$ cat config.mk
export PLATFORM = asap7
export DESIGN_NAME = beep_seq_flat
export DESIGN_NICKNAME = d
export VERILOG_FILES = /design/src/rtl/beep_pkg.sv /design/src/rtl/beep_seq_if.sv /design/src/rtl/beep_note_rom.sv /design/src/rtl/beep_seq.sv /design/src/flat_wrapper.sv
export SDC_FILE = /design/constraint.sdc
export NUM_CORES = 1
export LEC_CHECK = 0
export CORE_MARGIN = 1
export CORE_UTILIZATION = 56
export CORNER = WC
export CTS_CLUSTER_DIAMETER = 10
export CTS_CLUSTER_SIZE = 14
export DETAILED_ROUTE_END_ITERATION = 8
export DONT_BUFFER_PORTS = 1
export GPL_ROUTABILITY_DRIVEN = 0
export PLACE_DENSITY = 0.89
export SETUP_SLACK_MARGIN = 30.0
export SYNTH_ARGS = -nofsm -noshare
export SYNTH_HDL_FRONTEND = slang
export SYNTH_HIERARCHICAL = 1
export SYNTH_MINIMUM_KEEP_SIZE = 0
export SYNTH_SLANG_ARGS = --single-unit
$ cat constraint.sdc
# times in ps, capacitances in fF
create_clock -name clk -period 640 [get_ports clk]
set_input_delay 32 -clock clk [delete_from_list [all_inputs] [get_ports clk]]
set_output_delay 32 -clock clk [all_outputs]
set_load 5 [all_outputs]
$ cat src/rtl/beep_pkg.sv
// beep_seq shared types and constants.
// State encoding, widths and the C4..C5 note periods.
package beep_pkg;

  localparam int PERIOD_W = 18;
  localparam int NOTE_NUM = 8;

  typedef enum logic [1:0] {
    IDLE,
    LOAD,
    PLAY,
    GAP
  } state_t;

  localparam logic [PERIOD_W-1:0] P_C4 = 18'd190840;
  localparam logic [PERIOD_W-1:0] P_D4 = 18'd170068;
  localparam logic [PERIOD_W-1:0] P_E4 = 18'd151515;
  localparam logic [PERIOD_W-1:0] P_F4 = 18'd143266;
  localparam logic [PERIOD_W-1:0] P_G4 = 18'd127551;
  localparam logic [PERIOD_W-1:0] P_A4 = 18'd113636;
  localparam logic [PERIOD_W-1:0] P_B4 = 18'd101214;
  localparam logic [PERIOD_W-1:0] P_C5 = 18'd95602;

endpackage

$ cat src/rtl/beep_seq_if.sv
// Control and PWM configuration bundle of beep_seq.
// master = trigger side, slave = sequencer.
interface beep_seq_if;
  import beep_pkg::*;

  logic                start;
  logic                stop;
  logic                busy;
  logic                done;
  logic [2:0]          note_idx;
  logic [PERIOD_W-1:0] pwm_period;
  logic [PERIOD_W-1:0] pwm_duty;
  logic                pwm_en;

  modport master (
    output start, stop,
    input  busy, done, note_idx,
    input  pwm_period, pwm_duty, pwm_en
  );

  modport slave (
    input  start, stop,
    output busy, done, note_idx,
    output pwm_period, pwm_duty, pwm_en
  );

endinterface

$ cat src/rtl/beep_note_rom.sv
// Combinational note index to PWM period lookup.
// A period of zero would mark a rest.
module beep_note_rom
  import beep_pkg::*;
(
  input  logic [2:0]          idx,
  output logic [PERIOD_W-1:0] period
);

  // Fixed melody table
  always_comb begin
    period = '0;
    unique case (idx)
      3'd0: period = P_C4;
      3'd1: period = P_D4;
      3'd2: period = P_E4;
      3'd3: period = P_F4;
      3'd4: period = P_G4;
      3'd5: period = P_A4;
      3'd6: period = P_B4;
      3'd7: period = P_C5;
    endcase
  end

endmodule

$ cat src/rtl/beep_seq.sv
// Melody sequencer driving the PWM beeper configuration.
// BEEP_SEQ_LOOP_EN: repeat the table until stop, no done.
module beep_seq
  import beep_pkg::*;
#(
  parameter int unsigned NOTE_TICK = 15_000_000,
  parameter int unsigned GAP_TICK  = 2_500_000,
  parameter int unsigned CNT_W     = 24
) (
  input  logic       clk,
  input  logic       rst,
  beep_seq_if.slave  bus
);

  localparam logic [CNT_W-1:0] NOTE_LAST =
    CNT_W'(NOTE_TICK - 1);
  localparam logic [CNT_W-1:0] GAP_LAST =
    CNT_W'(GAP_TICK > 0 ? GAP_TICK - 1 : 0);
  localparam bit HAS_GAP = GAP_TICK > 0;

  state_t              state;
  state_t              state_n;
  logic [CNT_W-1:0]    cnt;
  logic [2:0]          idx;
  logic [PERIOD_W-1:0] rom_period;
  logic [PERIOD_W-1:0] period_q;
  logic [PERIOD_W-1:0] period_d;
  logic                busy_q, busy_d;
  logic                done_q, done_d;
  logic                en_q, en_d;
  logic                note_end;
  logic                gap_end;
  logic                last_note;

  beep_note_rom u_rom (
    .idx    (idx),
    .period (rom_period)
  );

  assign note_end = state == PLAY &&
                    cnt == NOTE_LAST;
  assign gap_end  = state == GAP &&
                    cnt == GAP_LAST;

`ifdef BEEP_SEQ_LOOP_EN
  assign last_note = 1'b0;
`else
  assign last_note = idx == 3'd7;
`endif

  // State register
  always_ff @(posedge clk) begin
    if (rst) state <= IDLE;
    else     state <= state_n;
  end

  // Next-state logic; stop overrides everything
  always_comb begin
    state_n = state;
    unique case (state)
      IDLE:
        if (bus.start) state_n = LOAD;
      LOAD:
        state_n = PLAY;
      PLAY:
        if (note_end) begin
          if (HAS_GAP)        state_n = GAP;
          else if (last_note) state_n = IDLE;
          else                state_n = LOAD;
        end
      GAP:
        if (gap_end) begin
          if (last_note) state_n = IDLE;
          else           state_n = LOAD;
        end
    endcase
    if (bus.stop) state_n = IDLE;
  end

  // Output next values, taken from the next state
  always_comb begin
    busy_d   = state_n != IDLE;
    done_d   = state != IDLE &&
               state_n == IDLE &&
               !bus.stop;
    period_d = period_q;
    if (state == LOAD) period_d = rom_period;
    en_d     = state_n == PLAY &&
               period_d != '0;
  end

  // Tick counter restarts on every state change
  always_ff @(posedge clk) begin
    if (rst) begin
      cnt <= '0;
      idx <= '0;
    end else begin
      if (state_n != state)
        cnt <= '0;
      else if (state == PLAY || state == GAP)
        cnt <= cnt + 1'b1;
      if (state == IDLE && state_n == LOAD)
        idx <= '0;
      else if (state_n == LOAD)
        idx <= idx + 1'b1;
    end
  end

  // Registered outputs
  always_ff @(posedge clk) begin
    if (rst) begin
      busy_q   <= 1'b0;
      done_q   <= 1'b0;
      en_q     <= 1'b0;
      period_q <= '0;
    end else begin
      busy_q   <= busy_d;
      done_q   <= done_d;
      en_q     <= en_d;
      period_q <= period_d;
    end
  end

  assign bus.busy       = busy_q;
  assign bus.done       = done_q;
  assign bus.pwm_en     = en_q;
  assign bus.note_idx   = idx;
  assign bus.pwm_period = period_q;
  assign bus.pwm_duty   = period_q >> 1;

endmodule

$ cat src/flat_wrapper.sv
// flat-port wrapper written by rule: the top's interface ports become plain ports
module beep_seq_flat import beep_pkg::*;
#(
  parameter int unsigned NOTE_TICK = 15_000_000,
  parameter int unsigned GAP_TICK  = 2_500_000,
  parameter int unsigned CNT_W     = 24
)
  (clk, rst, bus_start, bus_stop, bus_busy, bus_done, bus_note_idx, bus_pwm_period, bus_pwm_duty, bus_pwm_en);
  beep_seq_if bus_i ();
  input  logic clk;
  input  logic rst;
  input wire logic [$bits(bus_i.start)-1:0] bus_start;
  input wire logic [$bits(bus_i.stop)-1:0] bus_stop;
  output wire logic [$bits(bus_i.busy)-1:0] bus_busy;
  output wire logic [$bits(bus_i.done)-1:0] bus_done;
  output wire logic [$bits(bus_i.note_idx)-1:0] bus_note_idx;
  output wire logic [$bits(bus_i.pwm_period)-1:0] bus_pwm_period;
  output wire logic [$bits(bus_i.pwm_duty)-1:0] bus_pwm_duty;
  output wire logic [$bits(bus_i.pwm_en)-1:0] bus_pwm_en;
  assign bus_i.start = bus_start;
  assign bus_i.stop = bus_stop;
  assign bus_busy = bus_i.busy;
  assign bus_done = bus_i.done;
  assign bus_note_idx = bus_i.note_idx;
  assign bus_pwm_period = bus_i.pwm_period;
  assign bus_pwm_duty = bus_i.pwm_duty;
  assign bus_pwm_en = bus_i.pwm_en;
  beep_seq #(.NOTE_TICK(NOTE_TICK), .GAP_TICK(GAP_TICK), .CNT_W(CNT_W)) u_core (.clk(clk), .rst(rst), .bus(bus_i));
endmodule
==> Yosys cells after proc, flatten, opt, wreduce, memory -nomap -nowiden <==
Memories as Yosys holds them, arrays and structs flattened. A register that Yosys moved wholly into a read port is not among the register bits.
Index checks and enable logic that the tools add are counted.
Widths: inputs -> output; s select.
{ "totals": {"ff_bits": 50, "rom_bits": 144, "memories": 1, "word_cells": 43, "out_inout_bits": 42, "inputBits": 4} }
{ "op_classes": {"add_sub_neg": 2, "n_eq_ne": 9, "n_reduce_logical": 15, "n_mux": 9} }
{ "mem_list": {"columns": ["name", "words", "width", "rd", "rd_ports_with_merged_regs", "wr", "line", "source"], "rows": [
  ["(name not given)", 8, 18, 1, 1, 0, "beep_note_rom.sv:13", "unique case (idx)"]
]} }
{ "op_table": {"columns": ["cell", "count"], "rows": [
  ["$add 24x1->24 const B", 1],
  ["$eq 24x22->1 const B", 1],
  ["$eq 24x24->1 const B", 1],
  ["$mux 18", 1],
  ["$reduce_bool 18->1", 1],
  ["$mux 2", 4],
  ["$pmux 2 s4", 1],
  ["$eq 2x2->1 const B", 3],
  ["$logic_and 1x1->1", 6],
  ["$mux 3", 2],
  ["$eq 2x1->1 const B", 2],
  ["$logic_not 2->1", 2],
  ["$reduce_bool 2->1", 2],
  ["$reduce_or 2->1", 2],
  ["$add 3x1->3 const B", 1],
  ["$eq 3x3->1 const B", 1],
  ["$ne 2x2->1", 1],
  ["$logic_not 1->1", 1],
  ["$logic_or 1x1->1", 1],
  ["$mux 1", 1]
]} }

==> Logic depth before layout (Yosys ltp) <==
Gate-level depths: netlist of run 1.
{ "depth": {"word_depth": 9, "ltp_mapped": 10, "ltp_nobuf": 8} }

==> Cells and area by module <==
Netlist of run 1, hierarchy kept.
{ "modules_own_cells": {"columns": ["module", "n_inst", "area_each_um2", "seq_area_each_um2", "cells_each"], "rows": [
  ["beep_seq", 1, 36.771, 14.580, 302],
  ["beep_note_rom", 1, 3.091, 0.000, 31]
]} }

==> Least setup slack after synthesis of run 1 <==
No wires, ideal clock.
{ "synth_path": {"path_kind": "register -> register", "from": "register u_core.cnt[2]", "to": "register u_core.cnt[23]", "arrival_time_ps": 597.6, "path_stages_with_launch": 8, "n_path_buf": 0, "period_less_slack_ps": 625.2, "setup_ps": 27.6, "required_ps": 612.4, "setup_slack_ps": 14.8, "path_cell_list": "DFFHQNx1 -> OR5x2 -> OR4x2 -> OR4x2 -> OR4x2 -> OR4x1 -> XOR2x2 -> AND2x4"} }
{ "synth_via": {"elab_chain_cells": 7, "elab_cells_between_ends": 11, "cone_classes": "add/sub: 1; eq/ne: 3; mux: 4; reduce/logical: 3"} }
{ "synth_lines": {"columns": ["element", "line", "source"], "rows": [
  ["start, declared", "beep_seq.sv:23", "logic [CNT_W-1:0] cnt;"],
  ["start signal, assigned", "beep_seq.sv:101", "cnt <= cnt + 1'b1;"],
  ["$eq 24x22->1 or $eq 24x24->1 (tied branches)", "beep_seq.sv:43, beep_seq.sv:41", null],
  ["$logic_and 1x1->1, on equally long branches", "beep_seq.sv:42, beep_seq.sv:40", null],
  ["$mux 2, on equally long branches", "beep_seq.sv:72, beep_seq.sv:66", null],
  ["$pmux 2 s4", "beep_seq.sv:60", "unique case (state)"],
  ["$mux 2", "beep_seq.sv:77", "if (bus.stop) state_n = IDLE;"],
  ["$ne 2x2->1", "beep_seq.sv:98", "if (state_n != state)"],
  ["$reduce_or 2->1 (no source line)", null, null]
]} }
Parallel ways exist; a longest one is shown, timed or not.
A chain may end at the register's enable or synchronous reset.

==> Final worst setup path of run 1 <==
{ "layout_path": {"from": "register u_core.cnt[3]", "to": "register u_core.cnt[23]"} }
Same word-level chain as after synthesis.

==> results of run 1 <==
state kept, by name (all words and copies together) (netlist names):
| register | count |
|---|---|
| u_core/bus.busy | 1 |
| u_core/bus.done | 1 |
| u_core/bus.pwm_period | 18 |
| u_core/bus.pwm_en | 1 |
| u_core/bus.note_idx | 3 |
| u_core/cnt | 24 |
| u_core/state | 2 |
synth_stat cells, drive strengths merged:
cell type	n
AND2	18
AND3	15
AND4	8
AND5	2
AO21	25
AO22	1
AOI21	1
BUF	53
DFFHQN	50
INV	48
MAJ	1
NAND2	8
NAND3	2
NOR2	8
NOR3	1
OA21	7
OA211	20
OAI21	9
OR2	5
OR3	14
OR4	17
OR5	2
TIELO	1
XNOR2	10
XOR2	7
final cells by class:
cell class                 instances  area share
clock buffer                       6     0.01217
inverter                          48     0.05494
multi-input combinational        181      0.4801
sequential                        50      0.3687
tap                               60     0.04425
tie                                1    0.001106
timing repair buffer              21     0.03872
critical path: stages, from the launching register on:
cell and delay, ps:
DFFHQNx1_ASAP7_75t_R 91, OR5x2_ASAP7_75t_R 99, OR4x2_ASAP7_75t_R 76, OR4x2_ASAP7_75t_R 83, OR4x2_ASAP7_75t_R 83, OR4x1_ASAP7_75t_R 64, XOR2x2_ASAP7_75t_R 55, AND2x4_ASAP7_75t_R 26
repair_timing:
action | CTS | global route
setup buffers | 2 | 3
gates resized for setup | 0 | 0
cloned | 0 | 0
pin swaps | 0 | 1
setup endpoints to repair | 1 | 1
endpoints found under the hold margin | 8 | 0
hold buffers | 8 | 0
layer usage:
metal / up-vias / GRT usage / part of all wire
M4: 29 / 0.02698 / 0.081
M6: 0 / 0 / 0
M1: 1020 / - / -
M7: - / 0 / 0
M3: 136 / 0.1440 / 0.51
M2: 1313 / 0.1489 / 0.38
M5: 0 / 0.01960 / 0.026
worst paths after layout:
check	depth (start not counted)	to	slack, ps
worst max-delay path	7	u_core/cnt[23]	44
worst min-delay path	2	u_core/cnt[19]	7
worst max register to register	7	u_core/cnt[23]	44
worst min register to register	2	u_core/cnt[10]	100
stage by stage:
stage	worst slack [ps]	area [um^2]
2_1_floorplan	22.67	39.86
3_3_place_gp	34.65	38.11
3_5_place_dp	27.30	38.11
4_1_cts	36.73	39.32
5_1_grt	36.70	39.54
6_report	43.65	39.54
power groups by stage:
| stage | logic, W | clock network (W) | registers (W) |
|---|---|---|---|
| 2_1_floorplan | 0.0000231 | 0 | 0.0000789 |
| 3_3_place_gp | 0.0000206 | 0 | 0.0000792 |
| 3_5_place_dp | 0.0000208 | 0 | 0.0000792 |
| 4_1_cts | 0.0000216 | 0.0000297 | 0.0000761 |
| 5_1_grt | 0.0000224 | 0.0000316 | 0.0000763 |
| 6_report | 0.0000215 | 0.0000294 | 0.0000761 |
cell families after synthesis:
group	after synthesis	share of synthesized area
buf+inv	101	0.1569
simple gates	100	0.2403
compound gates	63	0.1639
flops	50	0.3658
xor+xnor	17	0.06876
fa+ha+maj	1	0.003292
other cells	1	0.001097
placed cells by master, fill, tap and decap left out, types with 2 or more instances in the layout:
cell type,count
NAND2x1_ASAP7_75t_R,8
OA211x2_ASAP7_75t_R,20
NOR2x1_ASAP7_75t_R,8
OR4x1_ASAP7_75t_R,13
DFFHQNx1_ASAP7_75t_R,50
AND4x1_ASAP7_75t_R,8
NAND3x1_ASAP7_75t_R,2
INVx2_ASAP7_75t_R,2
BUFx2_ASAP7_75t_R,26
AND5x1_ASAP7_75t_R,2
XOR2x2_ASAP7_75t_R,7
OR3x1_ASAP7_75t_R,14
AO21x1_ASAP7_75t_R,25
OR2x2_ASAP7_75t_R,5
AND3x1_ASAP7_75t_R,15
OR4x2_ASAP7_75t_R,4
XNOR2x2_ASAP7_75t_R,9
AND2x2_ASAP7_75t_R,17
INVx1_ASAP7_75t_R,45
OAI21x1_ASAP7_75t_R,9
OA21x2_ASAP7_75t_R,7
==> metrics list, run 1 <==
- Measured against its own limit, the worst slew margin works out to 0.2529.
- The via count of the first global-routing pass is about 2400.
- Number of nets in the synthesized netlist: roughly 340
* Height of the chip: roughly 10 um
- The routed design uses approximately 50 um of M4 wire.
- For this run the aggregate overflow at the end of global routing stands at 0.
- The analysis attributes to net switching a power of around 0.000035 W.
- RSZ-0062 raised after global routing: no
- TritonCTS buffer count: 5
- Once layout is complete, the utilization of the core stands at 0.5832.
- Detailed Route WL: around 600 um
* Ports: 46
* Maximum number of pins on one net before global-route repair: 30
- Data arrives at the worst endpoint at between 600 and 700 ps.
- Portion of total power attributed to sequential cells: 0.599
- Count of clock tree sinks: 50
* Critical Path Source: u_core/cnt[3]
- Worst Setup End Kind: flip-flop
- In this run the deepest clock path goes through 2 buffers.
- Count of final max-slew check failures: 0
- In this run, distinct cell masters in the synthesized netlist total 32.
- Summed over all failing endpoints, the final setup total negative slack is 0 ps.
- Layout fillers: around 350
- Across the run, the number of max-cap violations was 0.
* Combined flip-flop and latch cell area: between 10 and 15 um^2
- 0 antenna diodes ended up in the layout.
- The startpoint identified for the worst register-to-register timing path is u_core/cnt[3].
- For this block, wires on M2 add up to about 240 um.
- Fraction of power consumed by the clock network: 0.231
* Min cycle time layout: 596.3 ps
* Number of port buffers: 0
* Slew of the pin with the lowest slew margin: ~240 ps
- Share of the synthesized area in the top cell type: 0.3658
- The hold violation total from the final report is 0.
* Relative area change from synthesis to final layout: -0.8053%
- Via count normalized by instance count: a little under 7
- Start point of the worst min-delay path: rst
- STA classifies the critical path startpoint as a flip-flop.
* Power per standard cell area: 3212 nW/um^2
- Final antenna-violating net count: 0
- The floorplan step defined a die boundary enclosing 108.9 um^2.
- The flow ran to the end, and the final reports show no timing, DRC or antenna violations.
- The core region is 67.80 um^2.
- Detailed routing placed a total of approximately 310 um of wire on M3.
* Number of synthesized register bits: 50
- After detailed placement, the design holds a cell count of approximately 350.
- Startpoint-to-endpoint class of the critical path: flip-flop to flip-flop
- Number of nets in the final layout: 312
* Max frequency: about 1.7 GHz
- The share of the Yosys chip area taken by registers is 0.3658.
- Share of total power consumed by net switching: 0.2768
* Average wire length per cell after detail routing: ~1.7 um
- Path type of the worst min-delay path: input pin to flip-flop
* Reg clk slew, reported paths: 66 ps
- The Yosys step of the flow raised 34 warnings.
- Combinational share of power: 0.170
- Width of the die: ~10 um
- Total vias in the final route: 2498
- A synthesized cell averages roughly 0.12 um^2.
- Clock insertion delay at the later pin of the skew report: roughly 85 ps
* Library cell occupying the most area in the post-synthesis netlist: DFFHQNx1_ASAP7_75t_R
* Cell Int Power: 0.00009135 W
- Data required time at the worst endpoint: 705 ps
- The mapped netlist covers about 40 um^2.
- For this run, design rule violations remaining after detail routing come to 0.
* Initial drt markers: 60
- The tightest hold path in the finished design has a slack of around 7 ps.
- Dominant cells by area after synthesis: DFFHQNx1_ASAP7_75t_R, BUFx2_ASAP7_75t_R, OA211x2_ASAP7_75t_R
* Max H-tree Level: 2
- Worst vdd ir: approximately 770 uV
- After layout, the design draws a total of 0.0001270 W.
* Std-Cell Rows: 30
- The first global-routing pass estimated slightly above 1000 um of wire.
* TritonCTS clock tree: done
- Clk_skew: roughly 9.5 ps
* HPWL after detailed placement: ~450 um
- Ratio of final minimum period to clock period: 0.9318
* Leakage power: about 500 nW
- In the synthesized netlist, the number of instances is around 330.
- Proportion of layout cells with a drive suffix above 1: 0.3322
* DR pass1 iterations: 3
* Combined area of the multi-input logic cells: between 15 and 20 um^2
- The root buffer cell chosen for the clock tree is BUFx2_ASAP7_75t_R.
- Along the worst path, the maximum fanout reaches 4.
* Initial standard-cell utilization of the core: 0.5880
* Setup violation total in the final timing report: 0
- Excluding fillers, the count of instances in the completed layout stands at about 370.
- In the global route stage, overall resource usage came out at 0.06998.
Power figures use the tool's default switching activity.
==> run 2: changes to the inputs <==
Settings changed: CORE_ASPECT_RATIO set to 0.5.
==> metrics list, run 2 (same netlist as run 1, synthesis figures left out) <==
- Commonest non-fill, non-tap cells in the layout: DFFHQNx1_ASAP7_75t_R, INVx1_ASAP7_75t_R, AO21x1_ASAP7_75t_R (was DFFHQNx1_ASAP7_75t_R, INVx1_ASAP7_75t_R, BUFx2_ASAP7_75t_R).
- Clock Tree Root: BUFx4_ASAP7_75t_R (was BUFx2_ASAP7_75t_R)
* Timing endpoint of the critical path: u_core/cnt[23] (unchanged)
- Worst R2R Start: u_core/cnt[3] (unchanged)
* Category of the worst setup path launch point: flip-flop (unchanged)
- DR pass1 iterations: 3 (unchanged)
* Share of total power consumed by net switching: 0.2684 (was 0.2768)
- Slew of the pin with the lowest slew margin: 238.1 ps (was 239.1 ps)
* Post-layout power: 0.0001386 W (was 0.0001270 W)
- The cell with the largest stage delay on the worst path is OR5x2_ASAP7_75t_R (unchanged).
- R2r endpoint: u_core/cnt[23] (unchanged)
- Wire length of the first global-routing pass: 1011 um (was 1014 um)
- The required time of the critical path is 703 ps (was 705 ps).
- The highest net fanout along the worst path was 5 (was 4).
- The sequential share of power was 0.549 (was 0.599).
- The CTS tree is done (unchanged).
- The cell depth of the worst setup path is 7 (unchanged).
* Max H-tree Level: 2 (unchanged)
* GRT Util Overall: 0.06985 (was 0.06998)
* Worst-case register-to-register setup slack: 40 ps (was 44 ps)
- The layout net count is 309 (was 312).
* Setup violation total in the final timing report: 0 (unchanged)
- Fin area: 39.21 um^2 (was 39.54 um^2)
- RSZ-0062 raised after global routing: no (unchanged).
- Hold violation count in the final report: 0 (unchanged)
- The die width came to 13.93 um (was 10.44 um).
- Total vias in the final route: 2546 (was 2498)
- Remaining design rule violation count: 0 (unchanged)
* Worst vdd ir: 1393 uV (was 773.1 uV)
- Largest Register: u_core/cnt (unchanged)
- The leakage power total came to 508.1 nW (was 503.2 nW).
- The power per unit of standard cell area is 3535 nW/um^2 (was 3212 nW/um^2).
* Detailed Route WL: 613 um (was 614 um)
- Relative area change from synthesis to final layout: -1.647% (was -0.8053%)
- Combinational share of power: 0.154 (was 0.170)
* Vias in the first global route: 2329 (was 2367)
- The number of input and output port buffers inserted came to 0 (unchanged).
- The placeable core region was 67.36 um^2 (was 67.80 um^2).
- Commonest non-fill, non-tap cell in the layout: DFFHQNx1_ASAP7_75t_R (unchanged)
* HPWL after detailed placement: 453.2 um (was 451.4 um)
- The kind of end point of the critical path is a flip-flop (unchanged).
- The clock share of power is 0.298 (was 0.231).
- Cell type with the highest occurrence count on the critical path: OR4x2_ASAP7_75t_R (unchanged)
* Sum of negative setup slack: 0 ps (unchanged)
- Max reg flops: 24 (unchanged)
- The number of fillers in the final layout was 302 (was 345).
* Cell Area, Placed: 37.59 um^2 (was 38.11 um^2)
- Depth of the worst register-to-register path: 7 (unchanged)
- The worst slack at placement was 28.67 ps (was 27.30 ps).
* Kind of cell adding the most delay to the critical path: simple AND/OR/NAND/NOR gates (unchanged)
- Switching power: 0.00003720 W (was 0.00003515 W)
- Critical path, cell by cell: OR5x2 -> OR4x2 -> OR4x2 -> OR4x2 -> OR4x1 -> XOR2x2 -> AND2x4 (unchanged).
* Path type of the worst min-delay path: input pin to flip-flop (unchanged)
- Critical path arrival: 663 ps (was 662 ps)
- Ports: 46 (unchanged)
- The combined buffer and inverter count along the critical path is 0 (unchanged).
- Final antenna-violating net count: 0 (unchanged)
- The internal power component came to 0.0001009 W (was 0.00009135 W).
* Proportion of layout cells with a drive suffix above 1: 0.3301 (was 0.3322)
- TritonCTS buffer count: 5 (unchanged)
- The TritonCTS sink count came to 50 (unchanged).
* Count of final max-slew check failures: 0 (unchanged)
* Average wire length per cell after detail routing: 1.761 um (was 1.673 um)
* Clk_skew: 6.419 ps (was 9.482 ps)
* Number of inserted diodes: 0 (unchanged)
- Worst slew slack as a fraction of its limit: 0.2560 (was 0.2529)
- Clock tree buffer depth: 2 (unchanged)
* Clock insertion delay at the later pin of the skew report: 84 ps (was 85 ps)
- Min cycle time layout: 599.9 ps (was 596.3 ps)
* Std-Cell Rows: 21 (was 30)
- Die area: 111.0 um^2 (was 108.9 um^2)
- Height of the chip: 7.966 um (was 10.44 um)
- Number of maximum-capacitance constraint violations: 0 (unchanged)
* Critical Path Source: u_core/cnt[3] (unchanged)
* Ratio of final minimum period to clock period: 0.9374 (was 0.9318)
* Initial standard-cell utilization of the core: 0.5918 (was 0.5880)
* Startpoint-to-endpoint class of the critical path: flip-flop to flip-flop (unchanged)
- Overall overflow remaining after global route: 0 (unchanged)
- Reg clk slew, reported paths: 43 ps (was 66 ps)
- The worst stage delay on the critical path is 104 ps (was 99 ps).
- Max frequency: 1.667 GHz (was 1.677 GHz)
- The maximum number of pins on one net before global-route repair is 30 (unchanged).
- The violation count after the first detailed-routing iteration came to 35 (was 60).
* Via count normalized by instance count: 7.316 (was 6.807)
- The worst setup slack after layout was 40.07 ps (was 43.65 ps).
- Result of the run: finished clean (unchanged).
## run 2: cell types whose count changed in the layout (fill, tap and decap cells not counted)
cell	change
BUFx2_ASAP7_75t_R	-7
BUFx4_ASAP7_75t_R	+5
BUFx10_ASAP7_75t_R	+1
BUFx4f_ASAP7_75t_R	-1
INVx5_ASAP7_75t_R	+1
## run 2: per-stage QoR
step	util	hold slack, ps	cells
floorplan	-	53.17	333
finish	0.5820	13.57	348
global placement	0.5580	30.59	330
global route	0.5820	15.36	348
detailed placement	0.5580	30.92	330
CTS	0.5799	12.51	346
## run 2: per-layer routing
metal  vias to the layer above  track usage  wire [um]
M5                           0      0.01923         24
M6                           0            0          0
M3                         138       0.1503        301
M7                           -            0          0
M4                          42      0.02282         54
M2                        1350       0.1467        234
M1                        1016            -          -
## run 2: what timing repair did
item,CTS,global route
endpoints found under the setup margin,1,1
gates resized for setup,0,0
endpoints found under the hold margin,8,0
setup buffers,1,2
pin swaps,0,2
hold buffers,7,0
## run 2: how the worst min path moves through the flow
stage | startpoint | end | cells after the start
5_1_grt | bus_stop | u_core/bus.pwm_en | 4
3_5_place_dp | rst | u_core/state[0] | 1
6_report | rst | u_core/cnt[7] | 2
3_3_place_gp | rst | u_core/state[0] | 1
4_1_cts | rst | u_core/cnt[1] | 2
2_1_floorplan | bus_stop | u_core/state[0] | 3
## run 2: final cells by class
class / count / area (um^2) / share of cell area
multi-input cells: 181 / 18.98 / 0.4842
flip-flops and latches: 50 / 14.58 / 0.3719
inverters: 48 / 2.172 / 0.05541
repair buffers: 18 / 1.312 / 0.03347
well taps: 42 / 1.225 / 0.03124
clock buffers: 7 / 0.7873 / 0.02008
clock inverters: 1 / 0.1021 / 0.002603
tie cells: 1 / 0.04374 / 0.001116
## run 2: power groups by stage
stage	combinational (W)	clock, W	sequential (W)
finish	0.0000213	0.0000413	0.0000760
global route	0.0000222	0.0000438	0.0000761
CTS	0.0000214	0.0000415	0.0000760
detailed placement	0.0000207	0	0.0000792
global placement	0.0000205	0	0.0000791
floorplan	0.0000231	0	0.0000789
==> run 3: changes to the inputs <==
Settings changed: RECOVER_POWER set to 100.
==> metrics list, run 3 (same netlist as run 1, synthesis figures left out) <==
* Slew of the pin with the lowest slew margin: 238.1 ps (unchanged)
- The topmost layer with routed signal wires was M5 (unchanged).
* Reg clk slew, reported paths: 43 ps (about the same)
* Width of the die: 13.93 um (unchanged)
- Clk_skew: 6.419 ps (unchanged)
* Ratio of final minimum period to clock period: 0.9374 (unchanged)
- The count of vias placed by the detailed router is 2546 (unchanged).
- The combined global-route utilization of all metal layers came to 0.06985 (unchanged).
- Worst slew slack as a fraction of its limit: 0.2560 (unchanged)
* Critical path arrival: 663 ps (about the same)
* Vias in the first global route: 2329 (unchanged)
- Start point of the worst min-delay path: rst (unchanged)
- The required time of the critical path was 703 ps (about the same).
- The startpoint type of the worst setup path is a flip-flop (unchanged).
- The wire length the detailed router placed on M2 is 234 um (unchanged).
- Ports: 46 (unchanged)
* Startpoint-to-endpoint class of the critical path: flip-flop to flip-flop (unchanged)
- Clock insertion delay at the later pin of the skew report: 84 ps (about the same)
- The hold violation total from the final report is 0 (unchanged).
* Combined area of the multi-input logic cells: 18.98 um^2 (unchanged)
- The via density per instance is 7.316 (unchanged).
* Clock Tree Root: BUFx4_ASAP7_75t_R (unchanged)
* Kind of cell adding the most delay to the critical path: simple AND/OR/NAND/NOR gates (unchanged)
- Remaining design rule violation count: 0 (unchanged)
- Detailed Route WL: 613 um (unchanged)
* Cell at the slowest stage of the critical path: OR5x2_ASAP7_75t_R (unchanged)
- Worst vdd ir: 1393 uV (about the same)
* Die area: 111.0 um^2 (unchanged)
* Proportion of layout cells with a drive suffix above 1: 0.3268 (was 0.3301)
- Number of inserted diodes: 0 (unchanged)
- The post-cts resize count is 0 (unchanged).
* Critical Path Source: u_core/cnt[3] (unchanged)
- The maximum achievable frequency came to 1.667 GHz (unchanged).
- The flip-flop count of the largest register, all copies and words added was 24 (unchanged).
- The routed length on M3 is 301 um (unchanged).
- The highest net fanout along the worst path came to 5 (unchanged).
- The time the worst path needs with I/O delays and setup was 599.9 ps (unchanged).
* Initial drt markers: 35 (unchanged)
- Post-layout power: 0.0001386 W (about the same)
* Length of routed M4 wiring: 54 um (unchanged)
- Critical path, cell by cell: OR5x2 -> OR4x2 -> OR4x2 -> OR4x2 -> OR4x1 -> XOR2x2 -> AND2x4 (unchanged)
- Setup violation total in the final timing report: 0 (unchanged)
- Commonest non-fill, non-tap cell in the layout: DFFHQNx1_ASAP7_75t_R (unchanged)
- The leakage power total came to 507.6 nW (was 508.1 nW).
- The hold slack is 13.57 ps (unchanged).
* RSZ-0062 raised after global routing: no (unchanged)
* Relative area change from synthesis to final layout: -1.683% (was -1.647%)
* Maximum number of pins on one net before global-route repair: 30 (unchanged)
* Largest stage delay on the critical path: 104 ps (about the same)
- Commonest non-fill, non-tap cells in the layout: DFFHQNx1_ASAP7_75t_R, INVx1_ASAP7_75t_R, AO21x1_ASAP7_75t_R (unchanged)
- Buf+Inv Stages, Crit Path: 0 (unchanged)
- The worst slack at placement is 28.67 ps (unchanged).
- Std-Cell Rows: 21 (unchanged)
- The half-perimeter wire length after placement came to 453.2 um (unchanged).
- TritonCTS clock tree: done (unchanged)
- Count of final max-slew check failures: 0 (unchanged)
- The first-pass GRT wire length was 1011 um (unchanged).
- Initial standard-cell utilization of the core: 0.5918 (unchanged)
- The buffer levels on the longest clock path came to 2 (unchanged).
- The share of the core filled with cells in the final layout is 0.5818 (was 0.5820).
* Number of nets in the final layout: 309 (unchanged)
* Cell type with the highest occurrence count on the critical path: OR4x2_ASAP7_75t_R (unchanged)
* Sum of negative setup slack: 0 ps (unchanged)
- The class of the most critical hold timing path is input pin to flip-flop (unchanged).
- Result of the run: finished clean (unchanged)
- Height of the chip: 7.966 um (unchanged)
* DR pass1 iterations: 3 (unchanged)
* Worst path setup slack after routing: 40.07 ps (unchanged)
- Max H-tree Level: 2 (unchanged)
- The combined flip-flop and latch cell area was 14.58 um^2 (unchanged).
- The antenna violation net count after detailed routing is 0 (unchanged).
* Placeable core area: 67.36 um^2 (unchanged)
* Count of clock tree sinks: 50 (unchanged)
- The startpoint of the most critical register-to-register path is u_core/cnt[3] (unchanged).
- The number of input and output port buffers inserted came to 0 (unchanged).
- Largest Register: u_core/cnt (unchanged)
* Overall overflow remaining after global route: 0 (unchanged)
- Worst Setup End Kind: flip-flop (unchanged)
- TritonCTS buffer count: 5 (unchanged)
- Number of maximum-capacitance constraint violations: 0 (unchanged)
* Layout fillers: 303 (was 302)
- The per-cell routed wire length came to 1.761 um (unchanged).
* Power per standard cell area: 3536 nW/um^2 (was 3535 nW/um^2)
-- run 3: timing repair --
action | CTS | global route
hold endpoints to repair | 8 | 0
hold buffers | 7 | 0
setup buffers | 1 | 2
setup endpoints to repair | 1 | 1
cloned | 0 | 0
pin swaps | 0 | 2
-- run 3: through the flow --
step	instances	cell area, um^2
finish	348	39.19
global route	348	39.19
CTS	346	39.06
detailed placement	330	37.59
global placement	330	37.59
floorplan	333	39.86
-- run 3: power breakdown --
group	internal, W	switching [W]
registers	0.0000748	0.00000111
logic	0.00000787	0.0000130
clock network	0.0000182	0.0000230
-- run 3: worst paths after layout --
check | to | slack, ps | cells past startpoint
hold reg to reg | u_core/cnt[8] | 104 | 2
setup reg to reg | u_core/cnt[23] | 40 | 7
hold / removal | u_core/cnt[7] | 14 | 2
setup / recovery | u_core/cnt[23] | 40 | 7
-- run 3: layout make-up --
cell class / instances / share of cell area
Sequential cell: 50 / 0.3720
Clock inverter: 1 / 0.002604
Timing Repair Buffer: 18 / 0.03348
Clock buffer: 7 / 0.02009
Tap cell: 42 / 0.03125
Multi-Input combinational cell: 181 / 0.4844
Tie cell: 1 / 0.001116
Inverter: 48 / 0.05506
-- run 3: worst reg2reg max path: cells and delay by family (launching register included) --
kind / cells / stage delay [ps]
and+or+nand+nor: 6 / 438
xor gates and xnor gates: 1 / 55
DFF: 1 / 87
-- run 3: layer usage --
metal  track usage  up-vias
M7               0        -
M4         0.02282       42
M2          0.1467     1350
M5         0.01923        0
M6               0        0
M1               -     1016
M3          0.1503      138
